### src/rtl/seven_segment_scan_controller.sv
// Eight-digit multiplexed 7-segment scan controller with a double-buffered display register.
// Optional leading-zero suppression when SEVEN_SEG_LEADING_ZERO_BLANK_EN is defined.
module seven_segment_scan_controller #(
  parameter int DIGIT_CYCLES = 32768,
  parameter int BLANK_CYCLES = 256
) (
  input  logic        clk,
  input  logic        reset_n,
  input  logic        wr_valid,
  output logic        wr_ready,
  input  logic [31:0] wr_data,
  input  logic [7:0]  wr_mask,
  input  logic [7:0]  wr_dp,
  input  logic [7:0]  digit_en,
  output logic [7:0]  an_outputs,
  output logic [6:0]  seg_outputs,
  output logic        dp_output,
  output logic        frame_tick
);

  localparam int            CW        = $clog2(DIGIT_CYCLES);
  localparam logic [CW-1:0] SLOT_LAST = CW'(DIGIT_CYCLES - 1);
  localparam logic [CW-1:0] BLANK_END = CW'(BLANK_CYCLES);

  typedef enum logic {
    ST_BLANK,
    ST_DRIVE
  } state_t;

  state_t        state_q, state_d;
  logic [CW-1:0] count;
  logic [2:0]    idx;
  logic          slot_last, frame_last;

  assign slot_last  = (count == SLOT_LAST);
  assign frame_last = slot_last && (idx == 3'd7);

  // NOTE: sequential state uses non-blocking assignments so every flop samples pre-edge values.
  always_ff @(posedge clk or negedge reset_n) begin
    if (!reset_n) begin
      count <= '0;
      idx   <= '0;
    end else if (slot_last) begin
      count <= '0;
      idx   <= idx + 3'd1;
    end else begin
      count <= count + CW'(1);
    end
  end

  // Write path: shadow collects masked writes, display only changes at the frame boundary.
  logic        pending, accept, commit;
  logic [31:0] shadow, display, merged;
  logic [7:0]  shadow_dp, display_dp, merged_dp;

  assign wr_ready = !pending;
  assign accept   = wr_valid && !pending;
  assign commit   = frame_tick && pending;

  // NOTE: every always_comb output gets a default first, otherwise unassigned paths infer latches.
  always_comb begin
    merged    = shadow;
    merged_dp = shadow_dp;
    for (int k = 0; k < 8; k++) begin
      if (wr_mask[k]) begin
        merged[4*k +: 4] = wr_data[4*k +: 4];
        merged_dp[k]     = wr_dp[k];
      end
    end
  end

  // NOTE: the nibble stores are plain flops with a defined reset so the display starts blank-zero,
  // unlike RAM-style arrays which are normally left unreset.
  always_ff @(posedge clk or negedge reset_n) begin
    if (!reset_n) begin
      shadow     <= '0;
      shadow_dp  <= '0;
      display    <= '0;
      display_dp <= '0;
      pending    <= 1'b0;
    end else if (accept) begin
      shadow    <= merged;
      shadow_dp <= merged_dp;
      pending   <= 1'b1;
    end else if (commit) begin
      display    <= shadow;
      display_dp <= shadow_dp;
      pending    <= 1'b0;
    end
  end

  logic [7:0] supp;

`ifdef SEVEN_SEG_LEADING_ZERO_BLANK_EN
  logic [7:0] lz, lz_next;
  logic [7:1] upper_zero;

  always_comb begin
    upper_zero    = '0;
    lz_next       = '0;
    upper_zero[7] = (shadow[31:28] == 4'h0);
    for (int k = 6; k >= 1; k--) begin
      upper_zero[k] = upper_zero[k+1] && (shadow[4*k +: 4] == 4'h0);
    end
    for (int k = 1; k < 8; k++) begin
      lz_next[k] = upper_zero[k] && !shadow_dp[k];
    end
  end

  // Reset value matches the all-zero display: digits 1..7 are leading zeros.
  always_ff @(posedge clk or negedge reset_n) begin
    if (!reset_n) begin
      lz <= 8'hFE;
    end else if (commit) begin
      lz <= lz_next;
    end
  end

  assign supp = lz;
`else
  assign supp = '0;
`endif

  function automatic logic [6:0] seg_decode(input logic [3:0] v);
    logic [6:0] s;
    case (v)
      4'h0: s = 7'b1000000;
      4'h1: s = 7'b1111001;
      4'h2: s = 7'b0100100;
      4'h3: s = 7'b0110000;
      4'h4: s = 7'b0011001;
      4'h5: s = 7'b0010010;
      4'h6: s = 7'b0000010;
      4'h7: s = 7'b1111000;
      4'h8: s = 7'b0000000;
      4'h9: s = 7'b0010000;
      4'hA: s = 7'b0001000;
      4'hB: s = 7'b0000011;
      4'hC: s = 7'b1000110;
      4'hD: s = 7'b0100001;
      4'hE: s = 7'b0000110;
      default: s = 7'b0001110;
    endcase
    return s;
  endfunction

  logic       lit_q, lit_d;
  logic [3:0] cur_nibble;
  logic [7:0] an_d;
  logic [6:0] seg_d;
  logic       dp_d;

  assign cur_nibble = display[{idx, 2'b00} +: 4];

  // Pin state is computed from count/idx and registered, so pins lag the counter by one cycle.
  always_comb begin
    state_d = (count >= BLANK_END) ? ST_DRIVE : ST_BLANK;
    lit_d   = lit_q;
    an_d    = 8'hFF;
    seg_d   = 7'h7F;
    dp_d    = 1'b1;
    if (state_d == ST_DRIVE && state_q == ST_BLANK) begin
      lit_d = digit_en[idx] && !supp[idx];
    end
    if (state_d == ST_DRIVE && lit_d) begin
      an_d  = ~(8'd1 << idx);
      seg_d = seg_decode(cur_nibble);
      dp_d  = ~display_dp[idx];
    end
  end

  always_ff @(posedge clk or negedge reset_n) begin
    if (!reset_n) begin
      state_q     <= ST_BLANK;
      lit_q       <= 1'b0;
      an_outputs  <= 8'hFF;
      seg_outputs <= 7'h7F;
      dp_output   <= 1'b1;
      frame_tick  <= 1'b0;
    end else begin
      state_q     <= state_d;
      lit_q       <= lit_d;
      an_outputs  <= an_d;
      seg_outputs <= seg_d;
      dp_output   <= dp_d;
      frame_tick  <= frame_last;
    end
  end

endmodule

### config.mk
export PLATFORM = asap7
export DESIGN_NAME = seven_segment_scan_controller
export DESIGN_NICKNAME = d
export VERILOG_FILES = /design/src/rtl/seven_segment_scan_controller.sv
export SDC_FILE = /design/constraint.sdc
export NUM_CORES = 1
export LEC_CHECK = 0
export ABC_CLOCK_PERIOD_IN_PS = 250
export CORE_MARGIN = 0.5
export CORE_UTILIZATION = 30
export CORNER = BC
export CTS_CLUSTER_SIZE = 14
export DETAILED_ROUTE_END_ITERATION = 8
export DONT_BUFFER_PORTS = 1
export PLACE_DENSITY = 0.45
export RECOVER_POWER = 25
export SLEW_MARGIN = 15
export SYNTH_ARGS = -nofsm -noshare
export SYNTH_HDL_FRONTEND = slang
export SYNTH_SLANG_ARGS = --single-unit
### constraint.sdc
# times in ps, capacitances in fF
create_clock -name clk -period 250 [get_ports clk]
set_input_delay 12.5 -clock clk [delete_from_list [all_inputs] [get_ports clk]]
set_output_delay 12.5 -clock clk [all_outputs]
set_load 2 [all_outputs]
; Word level (Yosys, flattened, before mapping)
; Memory sizes are Yosys's and may differ from the RTL's.
; Cells that the tools add are included.
[op_classes]
n_mux = 13
n_eq_ne = 2
magnitude_cmp = 2
n_bitwise = 4
n_addsub = 2
n_shift = 2
reduce_logical = 18
[op_table]
columns = op, count
row1 = $shiftx 32x6->4, 1
row2 = $reduce_and 2->1, 9
row3 = $add 15x1->15 const B, 1
row4 = $eq 15x15->1 const B, 1
row5 = $ge 15x9->1 const B, 1
row6 = $mux 15, 1
row7 = $mux 1, 8
row8 = $mux 8, 1
row9 = $not 8->8, 1
row10 = $shl 1x3->8 const A, 1
row11 = $mux 7, 1
row12 = $bmux 1 s3, 2
row13 = $logic_and 1x1->1, 6
row14 = $lt 3x4->1 const B, 1
row15 = $add 3x1->3 const B, 1
row16 = $eq 3x3->1 const B, 1
row17 = $not 1->1, 3
row18 = $logic_not 1->1, 2
row19 = $reduce_bool 2->1, 1
[word_totals]
output_inout_bits = 18
reg_bits = 118
memories = 2
wordCells = 72
rom_bits = 120
[mem_list]
columns = memory, words, word_bits, rd, rd_ports_with_merged_regs, write_ports, line_no
row1 = (name not given), 16, 7, 1, 0, 0, 126  ; case (v)
row2 = (name not given), 8, 1, 1, 0, 0, 163  ; lit_d = digit_en[idx] && !supp[idx];

; Depth between registers and ports, before layout
; Gate-level depths: netlist of the first run.
[logic_depth]
ltp_word = 7
depth_mapped = 9

; Worst setup path after synthesis of the first run
; No wires, ideal clock.
[synth_timing]
path_type = reg-to-reg
from = register count[0]
to = register idx[2]
setup_ps = 15.3
path_stages_with_launch = 8
arrival_time_ps = 267.4
slack_ps = -32.7
required_time_ps = 234.7
path_cell_list = DFFASRHQNx1 > OR5x1 > OR3x2 > OR3x2 > OR4x2 > OR4x2 > OR3x2 > XNOR2x1
[synth_via]
elab_chain_cells = 1
[synth_rtl]
columns = item, line_no
row1 = start: declaration, 31  ; logic [CW-1:0] count;
row2 = start signal: assignment, 47  ; count <= count + CW'(1);
row3 = $eq 15x15->1, 35  ; assign slot_last = (count == SLOT_LAST);
row4 = end signal: assignment, 45  ; idx <= idx + 3'd1;
row5 = end: declaration, 32  ; logic [2:0] idx;
; Every way passes these cells.
; A chain may end at the register's enable or synchronous reset.

; Final worst setup path of the first run
[layout_timing]
from = register count[4]
to = register idx[2]
; The elaborated chain is that of the path after synthesis.

==> summary.txt, run 1 <==
Outcome
  • Outcome: finished with violations
  • Failing checks: capacitance limit, slew limit

Route
  • DR DRC count: 0
  • Vias per inst: 5.79
  • DRT antenna net count: 0
  • Starting DRC count in detailed routing: 149
  • DRT Pass-1 Iters: 3
  • DR WL M4: 94 µm
  • Vias after detailed routing: 5881
  • WL/cell: 1.65 µm
  • Drt total wl: 1670 µm
  • M2 WL: 683 µm
  • M3 routed WL: 867 µm

GRT
  • Largest net degree at the start of global routing: 103
  • GRT Util Overall: 0.0689
  • Vias in the first global route: 5385
  • Remaining Overflow, GRT: 0
  • First-pass GRT wire length: 2630 µm

CTS
  • CTS tree: built
  • Clock transition at the registers of the reported paths: 11 ps
  • H-tree depth: 4
  • Worst-Skew Late Latency: 62 ps
  • Clk sink count: 118
  • Total CTS buffers: 17
  • CTS Buffer Depth: 2
  • Clock Tree Root: BUFx4

Worst setup path
  • CP Max Fanout: 3
  • CP startpoint kind: flop
  • Worst setup EP type: flop
  • CP required: 295 ps
  • Crit-path max cell delay: 42 ps
  • Crit Path Category: flop to flop
  • Critical-path cell list: OR5x1 -> OR3x2 -> OR3x2 -> OR4x2 -> OR4x2 -> OR3x2 -> XNOR2x1
  • WP data arrival: 294 ps
  • Slowest-stage cell, CP: DFFASRHQNx1
  • Delay-heaviest family, CP: simple AND/OR/NAND/NOR gates
  • Most used cell, CP: OR3x2
  • Critical path buffer and inverter count: 0

STA
  • Fmax: 4.02 GHz
  • Clock skew: 3.72 ps
  • Tmin final: 249 ps
  • Smallest hold slack: 0.751 ps
  • Tcrit/Tclk final: 0.995
  • Relative slew slack: -0.101
  • Setup violators final: 0
  • Fin Setup TNS: 0 ps
  • Final setup margin: 1.31 ps
  • Endpoints failing hold: 0
  • Final Max Slew Viols: 103
  • Worst slew pin tran: 352 ps
  • RSZ-0062 raised after global routing: yes

Logic synthesis
  • Post-Syn Area: 80.2 µm²
  • Leading area contributor after synthesis: DFFASRHQNx1
  • YS warnings: 1
  • Top cell type's share of synthesized area: 0.558
  • Sequential fraction of the synthesis area: 0.558
  • Syn Inst Count: 502
  • Mean post-synth cell area: 0.160 µm²
  • Synth cell types: 29
  • Synth area leaders: DFFASRHQNx1, NAND2x1, OA21x2
  • Number of synthesized register bits: 118

Placed design
  • Dpl cells: 740
  • Pre-CTS setup slack: 2.25 ps
  • Post-DP HPWL: 1080 µm
  • Routability congestion estimate: 0.539
  • Port bufs: 0

Cells and area
  • Diodes inserted: 0
  • Commonest non-fill, non-tap cells in the layout: BUFx2, DFFASRHQNx1, TIEHIx1
  • Area Overhead vs Synth: 40.0%
  • Commonest non-fill, non-tap cell in the layout: BUFx2
  • Share of cells above drive strength 1: 0.498
  • Total Nets Final: 942
  • Layout Cells excl Fill: 1016

Worst hold path
  • HP Class: input pin to flop

Floorplan
  • Die ar.: 301 µm²
  • Initial Utilization: 0.304
  • DIE HEIGHT: 17.4 µm
  • Site Rows: 60
  • Number of I/O pins: 77
  • Core box area: 264 µm²
  • Die W: 17.4 µm

Power
  • Clock power frac: 0.405
  • Pleak: 61.5 nW
  • Combinational share of power: 0.235
  • Seq pwr share: 0.360
  • Net Sw Frac: 0.261
  • Overall Power: 1.99 mW
  • Pwr Density: 17700 nW/µm²
  • Internal Power: 1.47 mW
  • Total net switching power: 0.519 mW
  • Worst vdd ir: 4960 µV

Job
  • Max Cap Viol: 1
synth_stat cells:
cell,number
DFFASRHQNx1,118
NAND2x1,92
OA21x2,66
INVx1,45
AND2x2,41
AOI21x1,23
BUFx2,18
OA211x2,14
AO21x1,12
XOR2x2,9
OR3x1,8
OAI21x1,7
AO221x1,6
NOR2x1,6
OR2x2,6
AND3x1,5
OR4x1,4
OR3x2,3
OR3x4,3
OR5x1,3
AND4x1,2
AOI221x1,2
BUFx3,2
OR4x2,2
AO32x1,1
NOR3x1,1
TIEHIx1,1
XNOR2x1,1
XNOR2x2,1
worst register-to-register path: stages, from the launching register on:
cell	delay, ps
DFFASRHQNx1	42
OR5x1	37
OR3x2	26
OR3x2	24
OR4x2	31
OR4x2	34
OR3x2	29
XNOR2x1	10
registers in the layout (all words and copies together), names as in the netlist:
signal and count:
shadow_dp 8, dp_output 1, display_dp 8, idx 3, frame_tick 1, lit_q 1, an_outputs 8, state_q 1
display 32, shadow 32, seg_outputs 7, count 15, pending 1
through the flow:
stage | area, µm² | util
2_1_floorplan | 85.3 | -
3_3_place_gp | 89.3 | 0.338
3_5_place_dp | 89.3 | 0.338
6_report | 112 | 0.425
4_1_cts | 106 | 0.402
5_1_grt | 112 | 0.425
worst paths after layout:
| check | startpoint | to | slack, ps | depth (start not counted) |
|---|---|---|---|---|
| worst max register to register | count[4] | idx[2] | 1 | 7 |
| min in group asynchronous | reset_n | an_outputs[7] | 18 | 5 |
| worst min-delay path | wr_mask[4] | shadow[17] | 0.8 | 4 |
| worst max-delay path | count[4] | idx[2] | 1 | 7 |
| worst min register to register | display_dp[0] | display_dp[0] | 39 | 1 |
| max in group asynchronous | reset_n | shadow[29] | 105 | 5 |
final cells by class:
type                    count  area [µm²]
fillers                  1356         152
flip-flops and latches    118        44.7
multi-input cells         318        32.1
repair buffers            265        19.8
tie cells                 118        5.16
clock buffers              26        4.55
well taps                 120        3.50
inverters                  45        1.97
clock inverters             6       0.481
power groups by stage:
stage          Clock [mW]  Sequential (mW)  Combinational (mW)
2_1_floorplan           0            0.713               0.168
3_3_place_gp            0            0.727               0.175
3_5_place_dp            0            0.727               0.177
4_1_cts             0.818            0.716               0.374
5_1_grt             0.844            0.722               0.489
6_report            0.806            0.716               0.468
kinds of logic after synthesis:
logic type,synth area share
buffers and inverters,0.0431
AOI/OAI and AO/OA,0.179
xor gates and xnor gates,0.0222
and+or+nand+nor,0.198
DFF,0.558
other,0.000545
routing by layer:
| metal | track usage | vias to the layer above | part of all wire |
|---|---|---|---|
| M1 | - | 2302 | - |
| M2 | 0.158 | 3321 | 0.41 |
| M3 | 0.140 | 213 | 0.52 |
| M4 | 0.0242 | 45 | 0.056 |
| M5 | 0.0150 | 0 | 0.016 |
| M6 | 0 | 0 | 0 |
| M7 | 0 | - | 0 |
timing repair:
action	CTS	global route
endpoints found under the hold margin	160	23
pin swaps	3	2
endpoints found under the setup margin	1	7
hold buffers	159	82
setup buffers	2	1
Power figures use the tool's default switching activity.
==> inputs of run 2 (changes only) <==
ABC_CLOCK_PERIOD_IN_PS = 210   (was 250)
clock period = 210 ps   (was 250 ps; I/O delays follow)
==> run 2 against run 1 <==
Effect of this change:
- the flow finishes with violations (capacitance limit, slew limit, setup timing)
- largest power group unchanged
- wire length is 3.5% higher
- clock-buffer cell count up 1
- register-to-register slack lost 36 ps
- maximum frequency increased by 1.6%
- non-clock buffer count up 56
- utilization rose by 2.6 points
- combinational power up 26%
==> summary.txt, run 2 (synthesized netlist as in run 1, its figures left out) <==
Power
  • Overall Power: 2.44 mW (+23%)
  • Pleak: 72.0 nW (+17%)
  • Pwr Density: 20500 nW/µm² (+16%)
  • Worst vdd ir: 6780 µV (+37%)

Route
  • Vias per inst: 5.59 (-3.4%)
  • Drt total wl: 1730 µm (+3.5%)
  • Vias after detailed routing: 6001 (+2.0%)
  • DR WL M4: 81 µm (-14%)
  • M2 WL: 697 µm (+2.0%)
  • DR DRC count: 0 (unchanged)
  • Starting DRC count in detailed routing: 89 (-40%)
  • WL/cell: 1.61 µm (-2.0%)
  • DRT Pass-1 Iters: 4 (+1)
  • M3 routed WL: 926 µm (+6.8%)
  • DRT antenna net count: 0 (unchanged)

Worst setup path
  • CP required: 256 ps (-39 ps)
  • Most used cell, CP: OR3x2
  • CP startpoint kind: flop
  • Critical-path cell list: OR5x1 -> OR3x2 -> OR3x2 -> OR4x2 -> OR4x2 -> OR3x2 -> XNOR2x1
  • Crit Reg-Reg Endpoint: idx[2]
  • Worst Reg2Reg Path Length in Cells: 7 (unchanged)
  • R2r setup slk: -35 ps (-36 ps)
  • FF-to-FF Start: count[4]
  • Crit Path Category: flop to flop
  • CP startpoint: count[4]
  • CP Max Fanout: 3 (unchanged)
  • Worst setup EP type: flop
  • Slowest-stage cell, CP: DFFASRHQNx1
  • WP data arrival: 291 ps (-3 ps)
  • Crit-path max cell delay: 42 ps (about the same)

GRT
  • M4 usage: 0.0217 (-0.00247)
  • First-pass GRT wire length: 2660 µm (+1.1%)
  • Global routing usage on M3: 0.142 (+0.00219)
  • Largest net degree at the start of global routing: 104 (+0.97%)
  • Remaining Overflow, GRT: 0 (unchanged)
  • Vias in the first global route: 5518 (+2.5%)
  • GR Util M2: 0.159 (+0.000954)
  • GRT Util Overall: 0.0691 (+0.000274)
  • GR peak layer: M2

Job
  • Max Cap Viol: 1 (unchanged)

STA
  • Clock skew: 4.53 ps (+0.812 ps)
  • Tmin final: 245 ps (-3.85 ps)
  • Tcrit/Tclk final: 1.17 (+0.171)
  • Fmax: 4.08 GHz (+1.6%)
  • Relative slew slack: -0.120 (-0.0181)
  • Endpoints failing hold: 0 (unchanged)
  • Final setup margin: -34.8 ps (-36.2 ps)
  • RSZ-0062 raised after global routing: yes
  • Worst slew pin tran: 358 ps (+5.79 ps)
  • Fin Setup TNS: -433 ps (-433 ps)
  • Final Max Slew Viols: 104 (+0.97%)
  • Setup violators final: 24 (+24)

Floorplan
  • DIE HEIGHT: 17.4 µm (unchanged)
  • Core box area: 264 µm² (unchanged)
  • Number of I/O pins: 77 (unchanged)
  • Die ar.: 301 µm² (unchanged)
  • Initial Utilization: 0.304 (unchanged)
  • Die W: 17.4 µm (unchanged)
  • Site Rows: 60 (unchanged)

Placed design
  • Port bufs: 0 (unchanged)
  • Pre-CTS setup slack: -33.2 ps (-35.4 ps)
  • Routability congestion estimate: 0.540 (+0.20%)
  • Dpl cells: 766 (+3.5%)
  • Post-DP HPWL: 1100 µm (+2.2%)

Cells and area
  • Total Nets Final: 999 (+6.1%)
  • Commonest non-fill, non-tap cells in the layout: BUFx2, DFFASRHQNx1, TIEHIx1
  • Area Overhead vs Synth: 48.7%
  • Share of cells above drive strength 1: 0.540 (+0.0426)
  • Commonest non-fill, non-tap cell in the layout: BUFx2
  • Final core occ: 0.451 (+0.0263)
  • Fillers: 1337 (-1.4%)
  • Diodes inserted: 0 (unchanged)
  • Largest regs: display: 32 flops, shadow: 32 flops, count: 15 flops
  • Layout Cells excl Fill: 1073 (+5.6%)

Outcome
  • Failing checks: capacitance limit, slew limit, setup timing
  • Outcome: finished with violations

CTS
  • Worst-Skew Late Latency: 61 ps (about the same)
  • CTS Buffer Depth: 2 (unchanged)
  • Clock transition at the registers of the reported paths: 11 ps (about the same)
  • Clk sink count: 118 (unchanged)
  • Total CTS buffers: 17 (unchanged)
  • H-tree depth: 4 (unchanged)
  • CTS tree: built
  • Clock Tree Root: BUFx4

Worst hold path
  • HP Class: input pin to flop
  • Hold path start: wr_mask[4]
  • Worst Hold Depth: 4 (unchanged)
  • Worst Hold Path EP: shadow[19]
==> run 2: changes by cell type in the layout (fill, tap and decap cells not counted), sizes merged <==
cell  previous run  this run
AND2            41        42
BUF            291       348
INV             51        50
==> run 2: worst max-delay path, delay by kind of cell, from the launching register on <==
kind                      cells  cell delay (ps)
xor gates and xnor gates      1               10
and+or+nand+nor               6              178
DFF                           1               42
==> run 2: stage by stage <==
step	cell area, µm²	hold WS [ps]
after detailed placement	92.1	1.51
after global placement	92.1	1.59
after floorplan	86.2	-15.3
after CTS	111	-26.7
after global routing	119	-0.175
final	119	0.0668
==> run 2: worst max-delay path by stage <==
stage                  end  slack (ps)  cells after the start
detailed placement  idx[2]         -33                      7
CTS                 idx[2]         -36                      7
global route        idx[1]         -40                      8
floorplan           idx[2]         -63                      7
finish              idx[2]         -35                      7
global placement    idx[2]         -30                      7
==> run 2: what timing repair did <==
| action | CTS | global route |
|---|---|---|
| hold buffers | 165 | 95 |
| hold endpoints to repair | 160 | 40 |
| pin swaps | 30 | 18 |
| setup buffers | 5 | 7 |
| gates cloned | 3 | 0 |
| setup endpoints to repair | 22 | 41 |
==> run 2: power by group <==
part | internal [mW] | total [mW] | switching [mW]
combinational | 0.402 | 0.591 | 0.188
clock | 0.645 | 1.00 | 0.359
sequential | 0.771 | 0.851 | 0.0795
==> run 2: final cells by class <==
cell class | count | area, µm² | area share
clock buffer | 27 | 4.88 | 0.0410
tie | 118 | 5.16 | 0.0433
sequential | 118 | 44.7 | 0.375
timing repair buffer | 321 | 25.4 | 0.213
inverter | 45 | 2.10 | 0.0176
clock inverter | 5 | 0.408 | 0.00342
tap | 120 | 3.50 | 0.0293
multi-input combinational | 319 | 33.0 | 0.277
==> run 2: metal layers <==
metal	up-vias	share of wire
M7	-	0
M6	0	0
M2	3378	0.40
M3	166	0.54
M5	0	0.014
M1	2416	-
M4	41	0.047
==> inputs of run 3 (changes only) <==
ABC_AREA = 1   (was not set)
==> run 3 against run 2 <==
Effect of this change:
- maximum frequency increased by 15%
- sequential power up 1%
- global-route usage increased by 0.51 points
- synthesized cell count increased by 13%
- hold slack improved by 1.3 ps
- synthesized area increased by 8.4%
- the run still ends with capacitance limit, slew limit, setup timing unresolved
- largest cell class unchanged
- critical endpoint is now seg_outputs[3]
==> summary.txt, run 3 <==
Placed design
  • Dpl cell area: 96.4 µm² (+4.6%)
  • Routability congestion estimate: 0.526 (-2.5%)
  • Pre-CTS setup slack: -2.44 ps (+30.7 ps)
  • Post-DP HPWL: 1280 µm (+16%)
  • Port bufs: 0 (unchanged)
  • Dpl cells: 820 (+7.0%)

Power
  • Seq pwr share: 0.359 (+0.011)
  • Worst vdd ir: 4970 µV (-27%)
  • Pwr Density: 19800 nW/µm² (-3.6%)
  • Overall Power: 2.40 mW (-1.7%)
  • Internal Power: 1.71 mW (-5.8%)
  • Clock power frac: 0.409 (-0.002)
  • Pleak: 68.8 nW (-4.5%)
  • Net Sw Frac: 0.287 (+0.0307)
  • Combinational share of power: 0.232 (-0.010)
  • Total net switching power: 0.689 mW (+10%)

GRT
  • M4 usage: 0.0208 (-0.000878)
  • Vias in the first global route: 6000 (+8.7%)
  • Global routing usage on M3: 0.151 (+0.00861)
  • GRT Util Overall: 0.0743 (+0.00513)
  • Largest net degree at the start of global routing: 103 (-0.96%)
  • GR peak layer: M2
  • Remaining Overflow, GRT: 0 (unchanged)
  • First-pass GRT wire length: 3020 µm (+14%)
  • GR Util M2: 0.175 (+0.0161)

Cells and area
  • Design area: 122 µm² (+2.0%)
  • Commonest non-fill, non-tap cell in the layout: BUFx2
  • Largest regs: display: 32 flops, shadow: 32 flops, count: 15 flops
  • Layout Cells excl Fill: 1101 (+2.6%)
  • Share of cells above drive strength 1: 0.431 (-0.109)
  • Commonest non-fill, non-tap cells in the layout: BUFx2, DFFASRHQNx1, TIEHIx1
  • Final core occ: 0.428 (-0.0230)
  • Area Overhead vs Synth: 39.8%
  • Total Nets Final: 1023 (+2.4%)
  • Diodes inserted: 0 (unchanged)

Worst setup path
  • CP startpoint kind: flop
  • WP data arrival: 260 ps (-31 ps)
  • Crit-path max cell delay: 45 ps (+3 ps)
  • CP required: 257 ps (about the same)
  • Crit Path Category: flop to flop
  • Worst setup EP type: flop
  • CP Max Fanout: 7 (+4)
  • Delay-heaviest family, CP: buffers and inverters
  • Critical-path cell list: BUFx6f -> BUFx6f -> NOR2x2 -> INVx2 -> AOI21x1 -> OAI21x1 -> NAND2x2 -> BUFx3 -> AO21x1 -> AOI21x1 -> NAND2x1
  • Critical path buffer and inverter count: 4 (+4)
  • Slowest-stage cell, CP: DFFASRHQNx1

Logic synthesis
  • Main combinational cell family by area after synthesis: compound AO/OA/AOI/OAI gates
  • Number of synthesized register bits: 118 (unchanged)
  • Mean post-synth cell area: 0.153 µm² (-4.0%)
  • Most common cell in the netlist: DFFASRHQNx1
  • Compound-Gate Fraction of Synth Area: 0.228 (+0.0495)
  • YS warnings: 1 (unchanged)
  • Post-synthesis xor/xnor area fraction: 0.0221 (-0.0000487)
  • Leading area contributor after synthesis: DFFASRHQNx1
  • Asr flop ratio synth: 1.00 (unchanged)
  • Synth area leaders: DFFASRHQNx1, NAND2x1, OAI21x1
  • Area share of fa/ha/maj cells after synthesis: 0 (unchanged)
  • Main synth FF type: DFFASRHQNx1
  • Top cells by count, synth: DFFASRHQNx1, NAND2x1, INVx1
  • Synth cell types: 30 (+3.4%)
  • Sequential fraction of the synthesis area: 0.514 (-0.0434)
  • Syn Inst Count: 567 (+13%)
  • Fraction of the mapped netlist area in simple logic gates: 0.169 (-0.0290)
  • Post-Syn Area: 87.0 µm² (+8.4%)
  • Top cell type's share of synthesized area: 0.514 (-0.0434)

STA
  • Final setup margin: -3.44 ps (+31.4 ps)
  • Tmin final: 213 ps (-31.4 ps)
  • Smallest hold slack: 1.34 ps (+1.27 ps)
  • Setup violators final: 3 (-88%)
  • Fin Setup TNS: -5.60 ps (+428 ps)
  • Tcrit/Tclk final: 1.02 (-0.150)
  • Endpoints failing hold: 0 (unchanged)
  • Relative slew slack: -0.281 (-0.161)
  • Fmax: 4.69 GHz (+15%)
  • RSZ-0062 raised after global routing: yes
  • Final Max Slew Viols: 103 (-0.96%)
  • Clock skew: 4.28 ps (-0.252 ps)
  • Worst slew pin tran: 410 ps (+51.6 ps)

Route
  • DRT Pass-1 Iters: 3 (-1)
  • WL/cell: 1.75 µm (+8.5%)
  • DR DRC count: 0 (unchanged)
  • Vias after detailed routing: 6395 (+6.6%)
  • Starting DRC count in detailed routing: 131 (+47%)
  • DRT antenna net count: 0 (unchanged)
  • Vias per inst: 5.81 (+3.9%)
  • Drt total wl: 1930 µm (+11%)

CTS
  • H-tree depth: 4 (unchanged)
  • Clock Tree Root: BUFx4
  • Clk sink count: 118 (unchanged)
  • Total CTS buffers: 17 (unchanged)
  • Clock transition at the registers of the reported paths: 11 ps (about the same)
  • CTS Buffer Depth: 2 (unchanged)
  • Worst-Skew Late Latency: 63 ps (+2 ps)
  • CTS tree: built

Floorplan
  • DIE HEIGHT: 18.0 µm (+3.9%)
  • Number of I/O pins: 77 (unchanged)
  • Die ar.: 325 µm² (+7.9%)
  • Die W: 18.0 µm (+3.9%)
  • Initial Utilization: 0.306 (+0.00281)
  • Site Rows: 62 (+3.3%)
  • Core box area: 284 µm² (+7.4%)

Worst hold path
  • HP Class: input pin to flop

Job
  • Max Cap Viol: 1 (unchanged)

Outcome
  • Failing checks: capacitance limit, slew limit, setup timing
  • Outcome: finished with violations
-- run 3: changes by cell type in the layout (fill, tap and decap cells not counted), moves of 6 or more --
cell | before | now
OAI21x1 | 7 | 52
NOR2x1 | 4 | 39
AO21x1 | 12 | 44
AND2x2 | 36 | 9
BUFx2 | 263 | 237
INVx1 | 41 | 61
BUFx3 | 44 | 27
OA211x2 | 14 | 0
OA21x2 | 66 | 52
NAND2x1 | 86 | 76
NOR2x2 | 2 | 11
AND2x4 | 6 | 0
INVx2 | 1 | 7
-- run 3: cells by family after synthesis --
logic type | Yosys count
AOI/OAI and AO/OA | 185
and+or+nand+nor | 161
DFF | 118
buffers and inverters | 90
xor gates and xnor gates | 12
other | 1
-- run 3: final timing paths --
| path | from | end | slack, ps | cells past startpoint |
|---|---|---|---|---|
| max | idx[0] | seg_outputs[3] | -3 | 11 |
| min | digit_en[1] | seg_outputs[6] | 1 | 7 |
| max reg2reg | idx[0] | seg_outputs[3] | -3 | 11 |
| min reg2reg | shadow[28] | display[28] | 37 | 1 |
| max in group asynchronous | reset_n | count[10] | 48 | 5 |
| min in group asynchronous | reset_n | seg_outputs[1] | 22 | 5 |
-- run 3: per-layer routing --
layer  part of all wire  wire (µm)  vias up
M1                    -          -     2509
M2                 0.43        826     3624
M3                 0.51        976      218
M4                0.047         90       44
M5                0.017         33        0
M6                    0          0        0
M7                    0          0        -
-- run 3: power groups by stage --
stage / Clock, mW / Combinational [mW] / Sequential (mW)
2_1_floorplan: 0 / 0.207 / 0.860
3_3_place_gp: 0 / 0.220 / 0.875
3_5_place_dp: 0 / 0.221 / 0.875
4_1_cts: 0.996 / 0.471 / 0.862
5_1_grt: 1.03 / 0.585 / 0.869
6_report: 0.983 / 0.558 / 0.862
-- run 3: layout make-up --
cell class	count	area, µm²
flip-flops and latches	118	44.7
inverters	71	3.41
multi-input cells	358	37.1
repair buffers	279	22.0
repair inverters	1	0.0875
clock buffers	20	4.01
well taps	124	3.62
fillers	1487	162
tie cells	118	5.16
clock inverters	12	1.50
-- run 3: what timing repair did --
item | in CTS | in global routing
cloned | 1 | 0
hold endpoints to repair | 166 | 25
hold buffers | 173 | 65
endpoints found under the setup margin | 6 | 17
setup buffers | 5 | 5
pin swaps | 15 | 16
-- run 3: worst register-to-register path: cells and delay by family, from the launching register on --
family	cells	stage delay (ps)
flops	1	45
compound gates	4	45
simple gates	3	40
buf+inv	4	68
